## src/rtl/ad5676r_multi_writer.sv

```systemverilog
// ad5676r_multi_writer
// Buffers host write commands in a small FIFO and serialises each one as a
// 24-bit AD5676R frame: SYNC low, 24 SCLK falling edges, MSB first.
//
// Optional feature: define DAC_LDAC_PULSE_EN to add da_ldac_inv and an LDAC
// state. After a code 4'h1 frame, if no further work is queued, LDAC is
// pulsed low for 2*SCLK_DIV cycles.
//
// Parameters:
//   NUM_CH      number of addressable DAC channels (1..8)
//   SCLK_DIV    da_sclk half-period in clk cycles (>=1)
//   FIFO_DEPTH  command FIFO entries (power of 2, >=2)
//   SYNC_GAP    clk cycles spent in GAP after each frame (>=1)
//
// Ports:
//   clk, rst                  system clock, async active-high reset
//   cmd_valid / cmd_ready     command handshake (ready = FIFO not full)
//   cmd_code/addr/data        command nibble, channel address, 16-bit code
//   err_addr                  one-cycle pulse when a bad address is rejected
//   busy                      FIFO non-empty or frame in progress
//   da_sclk, da_sdin          serial clock (idles high) and data
//   da_sync_inv               active-low frame sync
//   da_ldac_inv               active-low LDAC (only with DAC_LDAC_PULSE_EN)

module ad5676r_multi_writer #(
    parameter int unsigned NUM_CH     = 8,
    parameter int unsigned SCLK_DIV   = 2,
    parameter int unsigned FIFO_DEPTH = 4,
    parameter int unsigned SYNC_GAP   = 2
) (
    input  logic        clk,
    input  logic        rst,
    input  logic        cmd_valid,
    output logic        cmd_ready,
    input  logic [3:0]  cmd_code,
    input  logic [3:0]  cmd_addr,
    input  logic [15:0] cmd_data,
    output logic        err_addr,
    output logic        busy,
    output logic        da_sclk,
    output logic        da_sdin,
`ifdef DAC_LDAC_PULSE_EN
    output logic        da_ldac_inv,
`endif
    output logic        da_sync_inv
);

    localparam int unsigned AW    = (FIFO_DEPTH > 1) ? $clog2(FIFO_DEPTH) : 1;
    localparam int unsigned CNT_W = AW + 1;

    localparam logic [15:0] DIV_LAST  = 16'(SCLK_DIV - 1);
    localparam logic [15:0] GAP_LAST  = 16'(SYNC_GAP - 1);
`ifdef DAC_LDAC_PULSE_EN
    localparam logic [15:0] LDAC_LAST = 16'(2 * SCLK_DIV - 1);
`endif

`ifdef DAC_LDAC_PULSE_EN
    typedef enum logic [2:0] {StIdle, StLoad, StShift, StGap, StLdac} state_e;
`else
    typedef enum logic [2:0] {StIdle, StLoad, StShift, StGap} state_e;
`endif

    state_e state_q, state_d;

    // ---------------- command FIFO ----------------
    logic [23:0]      mem [FIFO_DEPTH];
    logic [AW-1:0]    wr_ptr_q, rd_ptr_q;
    logic [CNT_W-1:0] count_q;
    logic             fifo_full, fifo_empty, addr_ok, push, pop;
    logic [23:0]      fifo_head;
    logic             err_q;

    assign fifo_full  = (count_q == CNT_W'(FIFO_DEPTH));
    assign fifo_empty = (count_q == '0);
    assign cmd_ready  = !fifo_full;
    assign addr_ok    = ({28'd0, cmd_addr} < NUM_CH);
    assign push       = cmd_valid && cmd_ready && addr_ok;
    // LOAD is only entered with the FIFO non-empty, so it always pops.
    assign pop        = (state_q == StLoad);
    assign fifo_head  = mem[rd_ptr_q];

    always_ff @(posedge clk) begin
        if (push) begin
            mem[wr_ptr_q] <= {cmd_code, cmd_addr, cmd_data};
        end
    end

    always_ff @(posedge clk or posedge rst) begin
        if (rst) begin
            wr_ptr_q <= '0;
            rd_ptr_q <= '0;
            count_q  <= '0;
            err_q    <= 1'b0;
        end else begin
            err_q <= cmd_valid && cmd_ready && !addr_ok;
            if (push) wr_ptr_q <= wr_ptr_q + 1'b1;
            if (pop)  rd_ptr_q <= rd_ptr_q + 1'b1;
            case ({push, pop})
                2'b10:   count_q <= count_q + 1'b1;
                2'b01:   count_q <= count_q - 1'b1;
                default: count_q <= count_q;
            endcase
        end
    end

    // ---------------- FSM: state register ----------------
    always_ff @(posedge clk or posedge rst) begin
        if (rst) state_q <= StIdle;
        else     state_q <= state_d;
    end

    // ---------------- datapath: counters and shifter ----------------
    logic [15:0] cnt_q;     // cycles in state; in SHIFT, cycles within a half-period
    logic [5:0]  phase_q;   // SCLK half-period index 0..47 during SHIFT
    logic [23:0] sreg_q;
`ifdef DAC_LDAC_PULSE_EN
    logic [3:0]  last_code_q;
`endif

    always_ff @(posedge clk or posedge rst) begin
        if (rst) begin
            cnt_q   <= '0;
            phase_q <= '0;
            sreg_q  <= '0;
`ifdef DAC_LDAC_PULSE_EN
            last_code_q <= '0;
`endif
        end else begin
            if (state_d != state_q || (state_q == StShift && cnt_q == DIV_LAST)) begin
                cnt_q <= '0;
            end else if (state_q != StIdle) begin
                cnt_q <= cnt_q + 1'b1;
            end

            if (state_q == StLoad) begin
                sreg_q  <= fifo_head;
                phase_q <= '0;
`ifdef DAC_LDAC_PULSE_EN
                last_code_q <= fifo_head[23:20];
`endif
            end else if (state_q == StShift && cnt_q == DIV_LAST) begin
                phase_q <= phase_q + 1'b1;
                // End of a low half-period: SCLK rises, present the next bit.
                if (phase_q[0]) sreg_q <= {sreg_q[22:0], 1'b0};
            end
        end
    end

    // ---------------- FSM: next state ----------------
    always_comb begin
        state_d = state_q;
        case (state_q)
            StIdle:  if (!fifo_empty) state_d = StLoad;
            StLoad:  state_d = StShift;
            StShift: if (phase_q == 6'd47 && cnt_q == DIV_LAST) state_d = StGap;
            StGap: begin
                if (cnt_q == GAP_LAST) begin
`ifdef DAC_LDAC_PULSE_EN
                    if (last_code_q == 4'h1 && fifo_empty) state_d = StLdac;
                    else                                   state_d = StIdle;
`else
                    state_d = StIdle;
`endif
                end
            end
`ifdef DAC_LDAC_PULSE_EN
            StLdac:  if (cnt_q == LDAC_LAST) state_d = StIdle;
`endif
            default: state_d = StIdle;
        endcase
    end

    // ---------------- FSM: outputs ----------------
    // Decoded from registered state so reset forces idle levels at once.
    always_comb begin
        da_sync_inv = 1'b1;
        da_sclk     = 1'b1;
        da_sdin     = 1'b0;
        if (state_q == StShift) begin
            da_sync_inv = 1'b0;
            da_sclk     = ~phase_q[0];
            da_sdin     = sreg_q[23];
        end
`ifdef DAC_LDAC_PULSE_EN
        da_ldac_inv = (state_q != StLdac);
`endif
    end

    assign busy     = (state_q != StIdle) || !fifo_empty;
    assign err_addr = err_q;

endmodule

```

## config.mk

```make
export PLATFORM = asap7
export DESIGN_NAME = ad5676r_multi_writer
export DESIGN_NICKNAME = d
export VERILOG_FILES = /design/src/rtl/ad5676r_multi_writer.sv
export SDC_FILE = /design/constraint.sdc
export NUM_CORES = 1
export LEC_CHECK = 0
export BUFFER_PORTS_ARGS = -buffer_cell BUFx2_ASAP7_75t_R
export CAP_MARGIN = 20
export CORE_MARGIN = 1.5
export CORE_UTILIZATION = 40
export CORNER = TC
export CTS_BUF_LIST = BUFx16f_ASAP7_75t_R
export CTS_CLUSTER_SIZE = 14
export DETAILED_ROUTE_END_ITERATION = 12
export MAX_ROUTING_LAYER = M5
export SLEW_MARGIN = 5
export SYNTH_ARGS = -nofsm -noshare
export SYNTH_HDL_FRONTEND = slang
export SYNTH_SLANG_ARGS = --single-unit
```

## constraint.sdc

```tcl
# times in ps, capacitances in fF
create_clock -name clk -period 610 [get_ports clk]
set_clock_uncertainty 5 [all_clocks]
set_input_delay 0 -clock clk [delete_from_list [all_inputs] [get_ports clk]]
set_output_delay 0 -clock clk [all_outputs]
set_load 5 [all_outputs]
```

=== Word level (Yosys, flattened, before mapping) ===
Memory sizes are Yosys's and may differ from the RTL's.
Cells that the tools add are included.

* Register bits after elaboration: 57
* RAM bits: 96
* Bits of input ports: 27
* Output and inout port bits: 6
* Word-level logic and storage cells: 61
* Memories: 1

{| class="wikitable"
|+ Memory list
! memory !! words !! width !! read ports !! clocked after Yosys merged registers in !! wr ports !! RTL line !! RTL
|-
| mem || 4 || 24 || 1 || 0 || 1 || 66 || <nowiki>logic [23:0] mem [FIFO_DEPTH];</nowiki>
|}

* Add/sub/neg operators: 6
* Magnitude comparators: 1
* Equal/unequal tests: 9
* Mux-type cells: 17
* Bitwise gates (word level): 1
* Reductions and logical operators: 18

{| class="wikitable"
|+ Operators with widths
! kind !! number
|-
| 2-to-1 mux 24 bit || 3
|-
| 2-to-1 mux 16 bit || 2
|-
| adder 16 x 1 -> 16 bit (second input constant) || 1
|-
| == test 16 x 1 -> 1 bit (second input constant) || 1
|-
| 2-to-1 mux 6 bit || 2
|-
| case mux 3 bit (4 select lines) || 1
|-
| 2-to-1 mux 3 bit || 3
|-
| nonzero test 2 bit || 4
|-
| adder 6 x 1 -> 6 bit (second input constant) || 1
|-
| == test 3 x 2 -> 1 bit (second input constant) || 2
|-
| == test 6 bit (second input constant) || 1
|-
| logical NOT 3 bit || 2
|-
| case mux 3 bit (2 select lines) || 1
|-
| logical AND 1 bit || 5
|-
| 2-to-1 mux 1 bit || 5
|-
| adder 2 x 1 -> 2 bit (second input constant) || 2
|-
| < comparator 4 bit (second input constant) || 1
|-
| adder 3 x 1 -> 3 bit (second input constant) || 1
|-
| == test 3 x 1 -> 1 bit (second input constant) || 1
|-
| == test 3 bit (second input constant) || 1
|-
| logical NOT 1 bit || 3
|-
| != test 3 bit || 1
|-
| nonzero test 3 bit || 1
|-
| subtractor 3 x 1 -> 3 bit (second input constant) || 1
|-
| 5 further kinds || 6
|}

=== Logic depth before layout (Yosys ltp) ===
Gate-level depths: netlist of the first run.

* Depth after elaboration: 7
* Mapped depth: 8
* Depth with buffers taken out: 5

=== Worst setup path after synthesis of the first run ===
No wires, ideal clock.

* Path type: reg2reg
* Start: register cnt_q[1]
* End: register cnt_q[14]
* Library setup time: 19.7 ps
* Data arrival time: 284.3 ps
* Required time: 585.3 ps
* Slack: 301.0 ps
* Stages on the path, launching flop included: 7
* Buffers on the path: 1
* Clock period less this slack: 309.0 ps
* Cell sequence: DFFASRHQNx1 OR4x1 OR4x1 BUFx6f OR4x1 OAI21x1 OA211x2

* Cells in the longest elaborated chain, start to end: 7

{| class="wikitable"
|+ RTL lines
! item !! RTL line !! RTL
|-
| from (decl) || 113 || <nowiki>logic [15:0] cnt_q;</nowiki>
|-
| from (signal assigned) || 132 || <nowiki>cnt_q <= cnt_q + 1'b1;</nowiki>
|-
| == test 16 x 1 -> 1 bit || 129, 155, 157 ||
|-
| logical AND 1 bit || 155 || <nowiki>StShift: if (phase_q == 6'd47 && cnt_q == DIV_LAST) state_d = StGap;</nowiki>
|-
| 2-to-1 mux 3 bit || 155 ||
|-
| case mux 3 bit (4 select lines) || 152 || <nowiki>case (state_q)</nowiki>
|-
| != test 3 bit || 129 || <nowiki>if (state_d != state_q || (state_q == StShift && cnt_q == DIV_LAST)) begin</nowiki>
|-
| logical OR 1 bit || 129 ||
|-
| 2-to-1 mux 16 bit or nonzero test 2 bit (tied branches) || -- ||
|}

Several ways; a longest one is shown, not always the timed one. The select of a mux whose other input is x is not followed.
A chain may end at the register's enable or synchronous reset.

=== Final worst setup path of the first run ===
* Start: register rd_ptr_q[1]
* End: register sreg_q[1]

* Cells in the longest elaborated chain, start to end: 2

{| class="wikitable"
|+ RTL lines
! item !! RTL line !! RTL
|-
| from (decl) || 67 || <nowiki>logic [AW-1:0] wr_ptr_q, rd_ptr_q;</nowiki>
|-
| from (signal assigned) || 97 || <nowiki>if (pop) rd_ptr_q <= rd_ptr_q + 1'b1;</nowiki>
|-
| memory read (4 x 24 bit) || -- ||
|-
| 2-to-1 mux 24 bit || 135 || <nowiki>if (state_q == StLoad) begin</nowiki>
|-
| to (signal assigned) || 136 || <nowiki>sreg_q <= fifo_head;</nowiki>
|-
| to (signal assigned) || 144 || <nowiki>if (phase_q[0]) sreg_q <= {sreg_q[22:0], 1'b0};</nowiki>
|-
| to (decl) || 115 || <nowiki>logic [23:0] sreg_q;</nowiki>
|}

Every way passes these cells.

==> results of run 1 <==
-- layout make-up --
| class | count | area, um^2 |
|---|---|---|
| sequential | 152 | 49.2 |
| clock inverter | 13 | 2.14 |
| timing repair buffer | 141 | 10.6 |
| fill | 1395 | 137 |
| tap | 120 | 3.50 |
| inverter | 76 | 3.35 |
| clock buffer | 19 | 6.09 |
| tie | 56 | 2.45 |
| multi-input combinational | 512 | 50.5 |
-- power by group --
part | switching, mW | internal, mW | total [mW]
registers | 0.0593 | 0.441 | 0.501
clock network | 0.146 | 0.225 | 0.371
logic | 0.147 | 0.161 | 0.308
-- logic make-up after synthesis --
| kind of cell | Yosys count | synth area share (%) |
|---|---|---|
| xor+xnor | 11 | 1.64 |
| other cells | 1 | 0.0406 |
| buf+inv | 134 | 7.32 |
| simple gates | 273 | 23.2 |
| flops | 152 | 45.7 |
| compound gates | 228 | 22.1 |
-- layer usage --
layer  wire (um)  vias to the layer above  global-route usage, %  part of all wire, %
M1             -                     3013                      -                    -
M2           923                     4249                   17.0                   44
M3          1000                      296                   13.1                   48
M4           141                       27                   1.37                  6.7
M5            35                        0                   1.58                  1.7
M6             0                        0                      -                    0
M7             0                        -                      -                    0
-- tightest hold or removal path, stage by stage --
cell	delay, ps
BUFx2	16
BUFx2	18
BUFx2	21
AO21x1	21
-- layout by cell type, fill, tap and decap left out, types with 2 or more instances in the layout --
cell and instances:
BUFx6f 2, INVx5 2, CKINVDCx6p67 3, AND3x1 13, TIEHIx1 56, NAND2x1 81, AND4x1 52, BUFx3 10
OR3x1 35, INVx1 75, OR2x2 6, AO22x1 4, OA31x2 2, OA21x2 6, BUFx2 129, XNOR2x2 10
AO21x1 108, AOI21x1 45, DFFASRHQNx1 56, DFFHQNx1 96, NOR2x1 59, AOI211x1 2, OR4x1 6, OR5x1 3
INVx6 2, INVx3 4, OA211x2 50, AND5x1 4, BUFx16f 19, AND2x2 14, AO32x1 4, OAI21x1 5
INVx2 2
-- how the worst min path moves through the flow --
stage | start | slack, ps | depth (start not counted) | to
2_1_floorplan | cmd_valid | 0.1 | 2 | err_addr
3_3_place_gp | cmd_valid | 24 | 3 | err_addr
3_5_place_dp | cmd_valid | 24 | 3 | err_addr
4_1_cts | cmd_data[0] | 1 | 4 | mem[1][0]
5_1_grt | cmd_code[3] | 2 | 4 | mem[2][23]
6_report | cmd_data[0] | 3 | 4 | mem[0][0]
-- through the flow --
step           worst slack, ps  util [%]  cells  power (mW)  instance area, um^2
6_report                   195      48.2   1089        1.18                  128
5_1_grt                    174      48.2   1089        1.22                  128
4_1_cts                    192      48.2   1089        1.18                  128
3_5_place_dp               196      42.4    960       0.779                  113
3_3_place_gp               197      42.4    960       0.778                  113
2_1_floorplan              301         -    854       0.749                  110
-- sequential cells by signal (all words and copies together), names as in the netlist --
signal	cells
phase_q	6
rd_ptr_q	2
count_q	3
err_addr	1
mem	96
cnt_q	16
wr_ptr_q	2
state_q	2
sreg_q	24
==> results by group, run 1 <==
Finish
  • Share of cells above drive strength 1: 27.1%
  • Fin nets: 983
  • N_diodes: 0
  • Area delta synth->final: 18.8%

Die
  • Starting Density: 40.6%
  • Die ar.: 376 um^2
  • I/O pin count: 33
  • Core Area: 265 um^2
  • Row count: 60
  • Die X: 19.4 um
  • Chip Height: 19.4 um

Critical path
  • CP arrival: 460 ps
  • R2R setup slack: 195 ps
  • Crit-path slowest cell: DFFASRHQNx1
  • CP Depth: 5
  • Endpoint class of the critical path: flip-flop
  • Critical path endpoint: sreg_q[1]
  • R2r startpoint: rd_ptr_q[1]
  • WS Path Type: flip-flop to flip-flop
  • Worst path required time: 655 ps
  • FF-to-FF End: sreg_q[1]
  • Crit-path leading delay family: flip-flops
  • Most common cell on crit path: OA21x2
  • Worst Setup Start Kind: flip-flop
  • Worst-path maximum fanout: 25
  • CP Buf/Inv Count: 1
  • Worst-case reg-to-reg path depth: 5
  • CP Cell Sequence: INVx1, OA211x2, OR3x1, OA21x2, OA21x2
  • Slowest cell delay on critical path: 131 ps
  • CP Launch Point: rd_ptr_q[1]

STA
  • Slew Limit Headroom: 21.8%
  • Setup tns final: 0 ps
  • RSZ-0062 raised after global routing: no
  • Worst Max-Slew Pin Slew: 250 ps
  • Final hold slack: 2.51 ps
  • Max Slew Vio Count: 0
  • Fmax: 2410 MHz
  • Final Critical Period: 415 ps
  • Final period util: 68.0%
  • Endpoints failing setup: 0
  • Fin. Hold Viols: 0

Yosys
  • Synth Flop Type: DFFHQNx1
  • Seq/Total Area, Yosys: 45.7%
  • Ys Warns: 1
  • Largest area contributor in the netlist: DFFHQNx1
  • Area contributors post-synth: DFFHQNx1, DFFASRHQNx1, AO21x1, NAND2x1, OA211x2
  • Synth Register Bits: 152
  • Async S/R FF share, synth: 36.8%
  • Yosys top cell area share: 26.0%
  • Gate Count Post-Synth: 799
  • Synth cell types: 32
  • Most frequent cells after synthesis: AO21x1, DFFHQNx1, NAND2x1
  • Synthesized area per cell: 0.135 um^2
  • Mapped cell area: 108 um^2
  • Count leader, synth: AO21x1

CTS
  • CTS tree: done
  • CTS max path bufs: 2
  • Cts hold-fix bufs: 97
  • Clock Tree Root: BUFx16f
  • Clock Sinks: 152
  • Post-CTS Setup Inserts: 0
  • CTS buffer count: 17
  • Clock latency on the worst-skew pair: 60 ps
  • H-tree levels: 4
  • Resized Gates After CTS: 0
  • Clock transition at the registers of the reported paths: 12 ps

Routing
  • Post-route ant nets: 0
  • DRC violations left: 0
  • Drt first pass iters: 4
  • Initial DRC count: 274
  • DR WL/cell: 1.93 um
  • DRT Wirelength: 2110 um
  • Vias: 7,585
  • DR vias/cell: 6.97

GRT
  • Grt ovf: 0
  • Pin count of the biggest net entering global routing: 99
  • First-pass GRT wire length: 3440 um
  • GRT Total Usage: 8.83%
  • Vias in the first global route: 7,079

Run status
  • Result of the run: finished clean

Pwr
  • Worst vdd ir: 3.91 mV
  • PwrDens: 9230 nW/um^2
  • Pleak: 109 nW

Placement
  • IO buf count: 32
  • GPL Wtd Cong: 0.562
  • HPWL Detailed: 1250 um

Flow run
  • Max cap viols: 0

Worst hold path
  • Hold WC Path Type: input port to flip-flop
No activity file was read; power rests on OpenSTA's default activity.
==> run 2: changes to the inputs <==
Clock period 610 ps to 425 ps, I/O delays scaled along.
==> run 2 against run 1 <==
Effect of this change: count of clock-buffer cells in the layout is 2 higher; via count is 0.83% lower; highest routed layer unchanged; critical endpoint unchanged; the run now ends with slew limit unresolved; hold slack hardly changed; largest cell class unchanged; maximum frequency is 12% higher; utilization is 0.40 points higher; first-iteration DRC count is 23% lower; power is 46% higher; clock power is 51% higher; sequential power is 44% higher; combinational power is 44% higher; die area stayed put.
==> results by group, run 2 (synthesized netlist as in run 1, its figures left out) <==
Run status
  • Result of the run: complete, but fails checks
  • Failing checks: slew limit

CTS
  • Clock Tree Root: BUFx16f
  • CTS tree: done
  • CTS max path bufs: 2 (unchanged)
  • H-tree levels: 4 (unchanged)
  • Clock latency on the worst-skew pair: 69 ps (+9 ps)
  • Post-CTS Setup Inserts: 0 (unchanged)
  • Clock transition at the registers of the reported paths: 13 ps (about the same)
  • Cts hold-fix bufs: 100 (+3.1%)
  • CTS buffer count: 17 (unchanged)
  • Resized Gates After CTS: 0 (unchanged)
  • Clock Sinks: 152 (unchanged)

Critical path
  • CP Cell Sequence: BUFx6f, NAND2x1, OA211x2, OR3x1, OA21x2, OA21x2
  • Worst-case reg-to-reg path depth: 6 (+1)
  • CP Depth: 6 (+1)
  • Worst path required time: 465 ps (-190 ps)
  • CP Buf/Inv Count: 1 (unchanged)
  • CP arrival: 409 ps (-50 ps)
  • Most common cell on crit path: OA21x2
  • Worst Setup Start Kind: flip-flop
  • Endpoint class of the critical path: flip-flop
  • Crit-path leading delay family: compound AO/OA/AOI/OAI gates
  • Crit-path slowest cell: DFFASRHQNx1
  • Slowest cell delay on critical path: 59 ps (-72 ps)
  • WS Path Type: flip-flop to flip-flop
  • Worst-path maximum fanout: 98 (+290%)

STA
  • Final hold slack: 2.50 ps (-0.00323 ps)
  • Slew Limit Headroom: -1.90% (-24 points)
  • Fin. Hold Viols: 0 (unchanged)
  • Worst Max-Slew Pin Slew: 326 ps (+75.8 ps)
  • RSZ-0062 raised after global routing: no
  • Final period util: 87.0% (+19 points)
  • Endpoints failing setup: 0 (unchanged)
  • Setup tns final: 0 ps (unchanged)
  • Max Slew Vio Count: 16 (+16)
  • Final Critical Period: 370 ps (-45.2 ps)
  • Fmax: 2700 MHz (+12%)

Routing
  • Initial DRC count: 212 (-23%)
  • Drt first pass iters: 3 (-1)
  • Vias: 7,522 (-0.83%)
  • DRC violations left: 0 (unchanged)
  • DRT Wirelength: 2060 um (-2.1%)
  • DR WL/cell: 1.87 um (-3.0%)
  • DR vias/cell: 6.84 (-1.7%)
  • Post-route ant nets: 0 (unchanged)

Die
  • Core Area: 265 um^2 (unchanged)
  • Die ar.: 376 um^2 (unchanged)
  • Die X: 19.4 um (unchanged)
  • I/O pin count: 33 (unchanged)
  • Starting Density: 40.6% (unchanged)
  • Row count: 60 (unchanged)
  • Chip Height: 19.4 um (unchanged)

Finish
  • Fin cells: 1,099 (+0.92%)
  • Fin nets: 993 (+1.0%)
  • Post-layout util: 48.6% (+0.40 points)
  • Top reg by flops: mem
  • Share of cells above drive strength 1: 27.9% (+0.74 points)
  • Leading cell types in the layout, fill and taps excluded: BUFx2, AO21x1, DFFHQNx1
  • Commonest non-fill, non-tap cell in the layout: BUFx2
  • Fin area: 129 um^2 (+0.83%)
  • Max reg flops: 96 (unchanged)
  • N_diodes: 0 (unchanged)
  • Area delta synth->final: 19.8%
  • Top flop regs: mem: 96 flops, sreg_q: 24 flops, cnt_q: 16 flops

GRT
  • Global routing usage on M2: 16.1% (-0.88 points)
  • First-pass GRT wire length: 3380 um (-1.6%)
  • Vias in the first global route: 7,085 (+0.085%)
  • GR M4 Demand/Resource: 1.60% (+0.23 points)
  • Most Used Layer, Global Route: M2
  • Pin count of the biggest net entering global routing: 99 (unchanged)
  • Grt ovf: 0 (unchanged)
  • Global-route M3 utilization: 13.1% (about the same)
  • GRT Total Usage: 8.67% (-0.15 points)

Worst hold path
  • Hold WC Path Type: input port to flip-flop
  • WHS Path Cells: 5 (+1)

Pwr
  • Pleak: 111 nW (+2.4%)
  • PwrDens: 13,400 nW/um^2 (+45%)
  • Worst vdd ir: 5.76 mV (+47%)

Placement
  • Placed cell areas: 113 um^2 (+0.60%)
  • HPWL Detailed: 1250 um (about the same)
  • IO buf count: 32 (unchanged)
  • GPL Wtd Cong: 0.556 (-1.1%)
  • Placed cell count: 967 (+0.73%)

Flow run
  • Max cap viols: 0 (unchanged)
==> run 2: report_power, final <==
part / total [mW] / internal [mW] / switching [mW] / leakage, nW
logic: 0.442 / 0.233 / 0.209 / 67.6
clock network: 0.562 / 0.353 / 0.209 / 12.2
registers: 0.719 / 0.633 / 0.0851 / 31.5
==> run 2: worst min-delay path: stages <==
cell and delay [ps]:
BUFx2 15, BUFx2 17, BUFx2 17, BUFx2 20, AO21x1 21
==> run 2: final timing paths <==
path,startpoint,endpoint,slack (ps)
max,rd_ptr_q[0],sreg_q[1],55
max reg2reg,rd_ptr_q[0],sreg_q[1],55
max in group asynchronous,rst,phase_q[5],290
min reg2reg,mem[2][19],mem[2][19],52
min in group asynchronous,rst,sreg_q[3],8
min,cmd_data[6],mem[0][6],3
==> run 2: per-stage QoR <==
step	worst slack, ps	power (mW)
after CTS	89.8	1.73
after global placement	99.6	1.11
after floorplan	116	1.07
after detailed placement	94.7	1.12
after global routing	71.0	1.77
final	55.1	1.72
==> run 2: layout make-up <==
type | count | area (um^2)
flip-flops and latches | 152 | 49.2
repair buffers | 151 | 11.5
multi-input cells | 512 | 50.5
well taps | 120 | 3.50
clock buffers | 21 | 6.74
tie cells | 56 | 2.45
fillers | 1397 | 136
clock inverters | 11 | 1.68
inverters | 76 | 3.35
==> run 2: per-layer routing <==
layer	part of all wire (%)	wire length, um
M4	5.5	114
M2	44	913
M6	0	0
M3	48	993
M5	1.8	38
M7	0	0
==> run 3: changes to the inputs <==
Settings changed: CELL_PAD_IN_SITES_DETAIL_PLACEMENT set to 1, CELL_PAD_IN_SITES_GLOBAL_PLACEMENT set to 2, CORE_UTILIZATION 40 to 42, PLACE_DENSITY set to 0.84.
==> run 3 against run 2 <==
Effect of this change: the run now ends clean; cell count decreased by 0.82%; flip-flop and latch count unchanged; utilization increased by 2.8 points; register-to-register slack improved by 9.6 ps; final area decreased by 0.20%; setup slack improved by 9.6 ps; sequential power increased by 0.8%; global-route usage increased by 1.8 points; maximum frequency increased by 2.7%; via count increased by 4.7%; critical path depth increased by 2.
==> results by group, run 3 (synthesized netlist as in run 1, its figures left out) <==
Finish
  • Fin nets: 988 (-0.50%)
  • Post-layout util: 51.4% (+2.8 points)
  • N_diodes: 0 (unchanged)
  • Leading cell types in the layout, fill and taps excluded: BUFx2, AO21x1, DFFHQNx1
  • Multi-input logic area: 50.5 um^2 (unchanged)
  • Area delta synth->final: 19.5%
  • Total area of sequential cells: 49.2 um^2 (unchanged)
  • Top reg by flops: mem
  • Share of cells above drive strength 1: 27.6% (-0.27 points)
  • Max reg flops: 96 (unchanged)
  • Fin area: 129 um^2 (-0.20%)
  • Fillers: 1,675 (+20%)
  • Top flop regs: mem: 96 flops, sreg_q: 24 flops, cnt_q: 16 flops
  • Commonest non-fill, non-tap cell in the layout: BUFx2
  • Fin cells: 1,090 (-0.82%)

GRT
  • GRT Total Usage: 10.5% (+1.8 points)
  • Grt ovf: 0 (unchanged)
  • Vias in the first global route: 7,694 (+8.6%)
  • First-pass GRT wire length: 3830 um (+13%)
  • Pin count of the biggest net entering global routing: 99 (unchanged)

STA
  • Slew Limit Headroom: 20.3% (+22 points)
  • Fin. Hold Viols: 0 (unchanged)
  • Endpoints failing setup: 0 (unchanged)
  • Worst Max-Slew Pin Slew: 255 ps (-71.0 ps)
  • Final period util: 84.8% (-2.3 points)
  • RSZ-0062 raised after global routing: no
  • Setup tns final: 0 ps (unchanged)
  • Final Critical Period: 360 ps (-9.59 ps)
  • Max Slew Vio Count: 0 (-16)
  • Fmax: 2780 MHz (+2.7%)

CTS
  • Clock Tree Root: BUFx16f
  • Clock transition at the registers of the reported paths: 12 ps (about the same)
  • Resized Gates After CTS: 0 (unchanged)
  • Clock latency on the worst-skew pair: 63 ps (-6 ps)
  • CTS max path bufs: 2 (unchanged)
  • Clock Sinks: 152 (unchanged)
  • CTS tree: done
  • H-tree levels: 4 (unchanged)
  • CTS buffer count: 17 (unchanged)

Worst hold path
  • Hold WC Path Type: input port to flip-flop
  • WHS Endpoint: err_addr
  • WHS Path Cells: 5 (unchanged)
  • Hold Startpoint: cmd_addr[3]

Routing
  • Drt first pass iters: 4 (+1)
  • DR vias/cell: 7.22 (+5.5%)
  • Post-route ant nets: 0 (unchanged)
  • DRC violations left: 0 (unchanged)
  • DRT Wirelength: 2380 um (+15%)
  • Initial DRC count: 189 (-11%)
  • DR WL/cell: 2.18 um (+16%)
  • Vias: 7,874 (+4.7%)

Die
  • Die X: 19.0 um (-2.0%)
  • Row count: 58 (-3.3%)
  • Starting Density: 43.0% (+2.4 points)
  • Core Area: 250 um^2 (-5.6%)
  • I/O pin count: 33 (unchanged)
  • Chip Height: 19.0 um (-2.0%)
  • Die ar.: 361 um^2 (-4.0%)

Flow run
  • Max cap viols: 0 (unchanged)

Pwr
  • Total power: 1.73 mW (+0.53%)
  • PwrDens: 13,500 nW/um^2 (+0.74%)
  • Worst vdd ir: 5.77 mV (+0.18%)
  • Pleak: 111 nW (-0.62%)

Critical path
  • Worst-path maximum fanout: 23 (-77%)
  • Worst path required time: 474 ps (+10 ps)
  • R2R setup slack: 65 ps (+10 ps)
  • CP arrival: 409 ps (about the same)
  • Slowest cell delay on critical path: 78 ps (+19 ps)
  • FF-to-FF End: mem[2][8]
  • WS Path Type: flip-flop to flip-flop
  • Endpoint class of the critical path: flip-flop
  • Worst-case reg-to-reg path depth: 8 (+2)
  • Crit-path leading delay family: buffers and inverters
  • Worst Setup Start Kind: flip-flop
  • Crit-path slowest cell: DFFASRHQNx1
  • CP Buf/Inv Count: 3 (+2)
  • Most common cell on crit path: BUFx3
  • CP Cell Sequence: NAND2x1, OA211x2, BUFx3, AND3x1, BUFx3, NOR2x1, AO21x1, BUFx2
  • R2r startpoint: count_q[0]

Placement
  • GPL Wtd Cong: 0.571 (+2.8%)
  • Placed cell count: 961 (-0.62%)
  • HPWL Detailed: 1480 um (+18%)
  • Placed cell areas: 113 um^2 (-0.26%)
  • IO buf count: 32 (unchanged)

Run status
  • Result of the run: finished clean
## run 3: layer usage
layer / part of all wire [%] / up-vias / wire length [um] / GRT usage [%]
M5: 1.4 / 0 / 34 / 1.46
M1: - / 3023 / - / -
M6: 0 / 0 / 0 / -
M2: 41 / 4479 / 962 / 18.6
M7: 0 / - / 0 / -
M4: 6.4 / 34 / 151 / 1.71
M3: 52 / 338 / 1230 / 17.0
## run 3: repair_timing
item / CTS / global route
hold buffers: 97 / 0
setup buffers: 0 / 0
endpoints found under the hold margin: 122 / 0
## run 3: worst max-delay path by stage
stage                from          to  slack, ps  depth (start not counted)
2_1_floorplan    cnt_q[1]   cnt_q[14]        116                          6
3_3_place_gp   state_q[0]  count_q[1]         90                          6
3_5_place_dp   state_q[0]  count_q[1]         83                          6
4_1_cts        count_q[0]  mem[2][10]         68                          8
5_1_grt        count_q[0]   mem[2][8]         50                          8
6_report       count_q[0]   mem[2][8]         65                          8
## run 3: final cells by class
class	count	share of cell area, %
Multi-Input combinational cell	512	39.3
Sequential cell	152	38.3
Timing Repair Buffer	146	8.60
Clock buffer	21	5.24
Tap cell	116	2.63
Inverter	76	2.61
Tie cell	56	1.90
Clock inverter	11	1.50
## run 3: worst min-delay path, delay by kind of cell
| family | cells | cell delay (ps) |
|---|---|---|
| buffers and inverters | 4 | 71 |
| and+or+nand+nor | 1 | 13 |
## run 3: power by group
group / switching [mW] / total [mW] / internal [mW] / leakage (nW)
Clock: 0.208 / 0.560 / 0.352 / 12.1
Combinational: 0.213 / 0.446 / 0.233 / 67.0
Sequential: 0.0916 / 0.725 / 0.634 / 31.5
## run 3: per-stage QoR
step           setup WS, ps  hold slack (ps)
2_1_floorplan           116            0.149
3_3_place_gp           90.1             24.8
3_5_place_dp           83.0             25.2
4_1_cts                67.7             4.88
5_1_grt                50.4             7.18
6_report               64.7             7.80
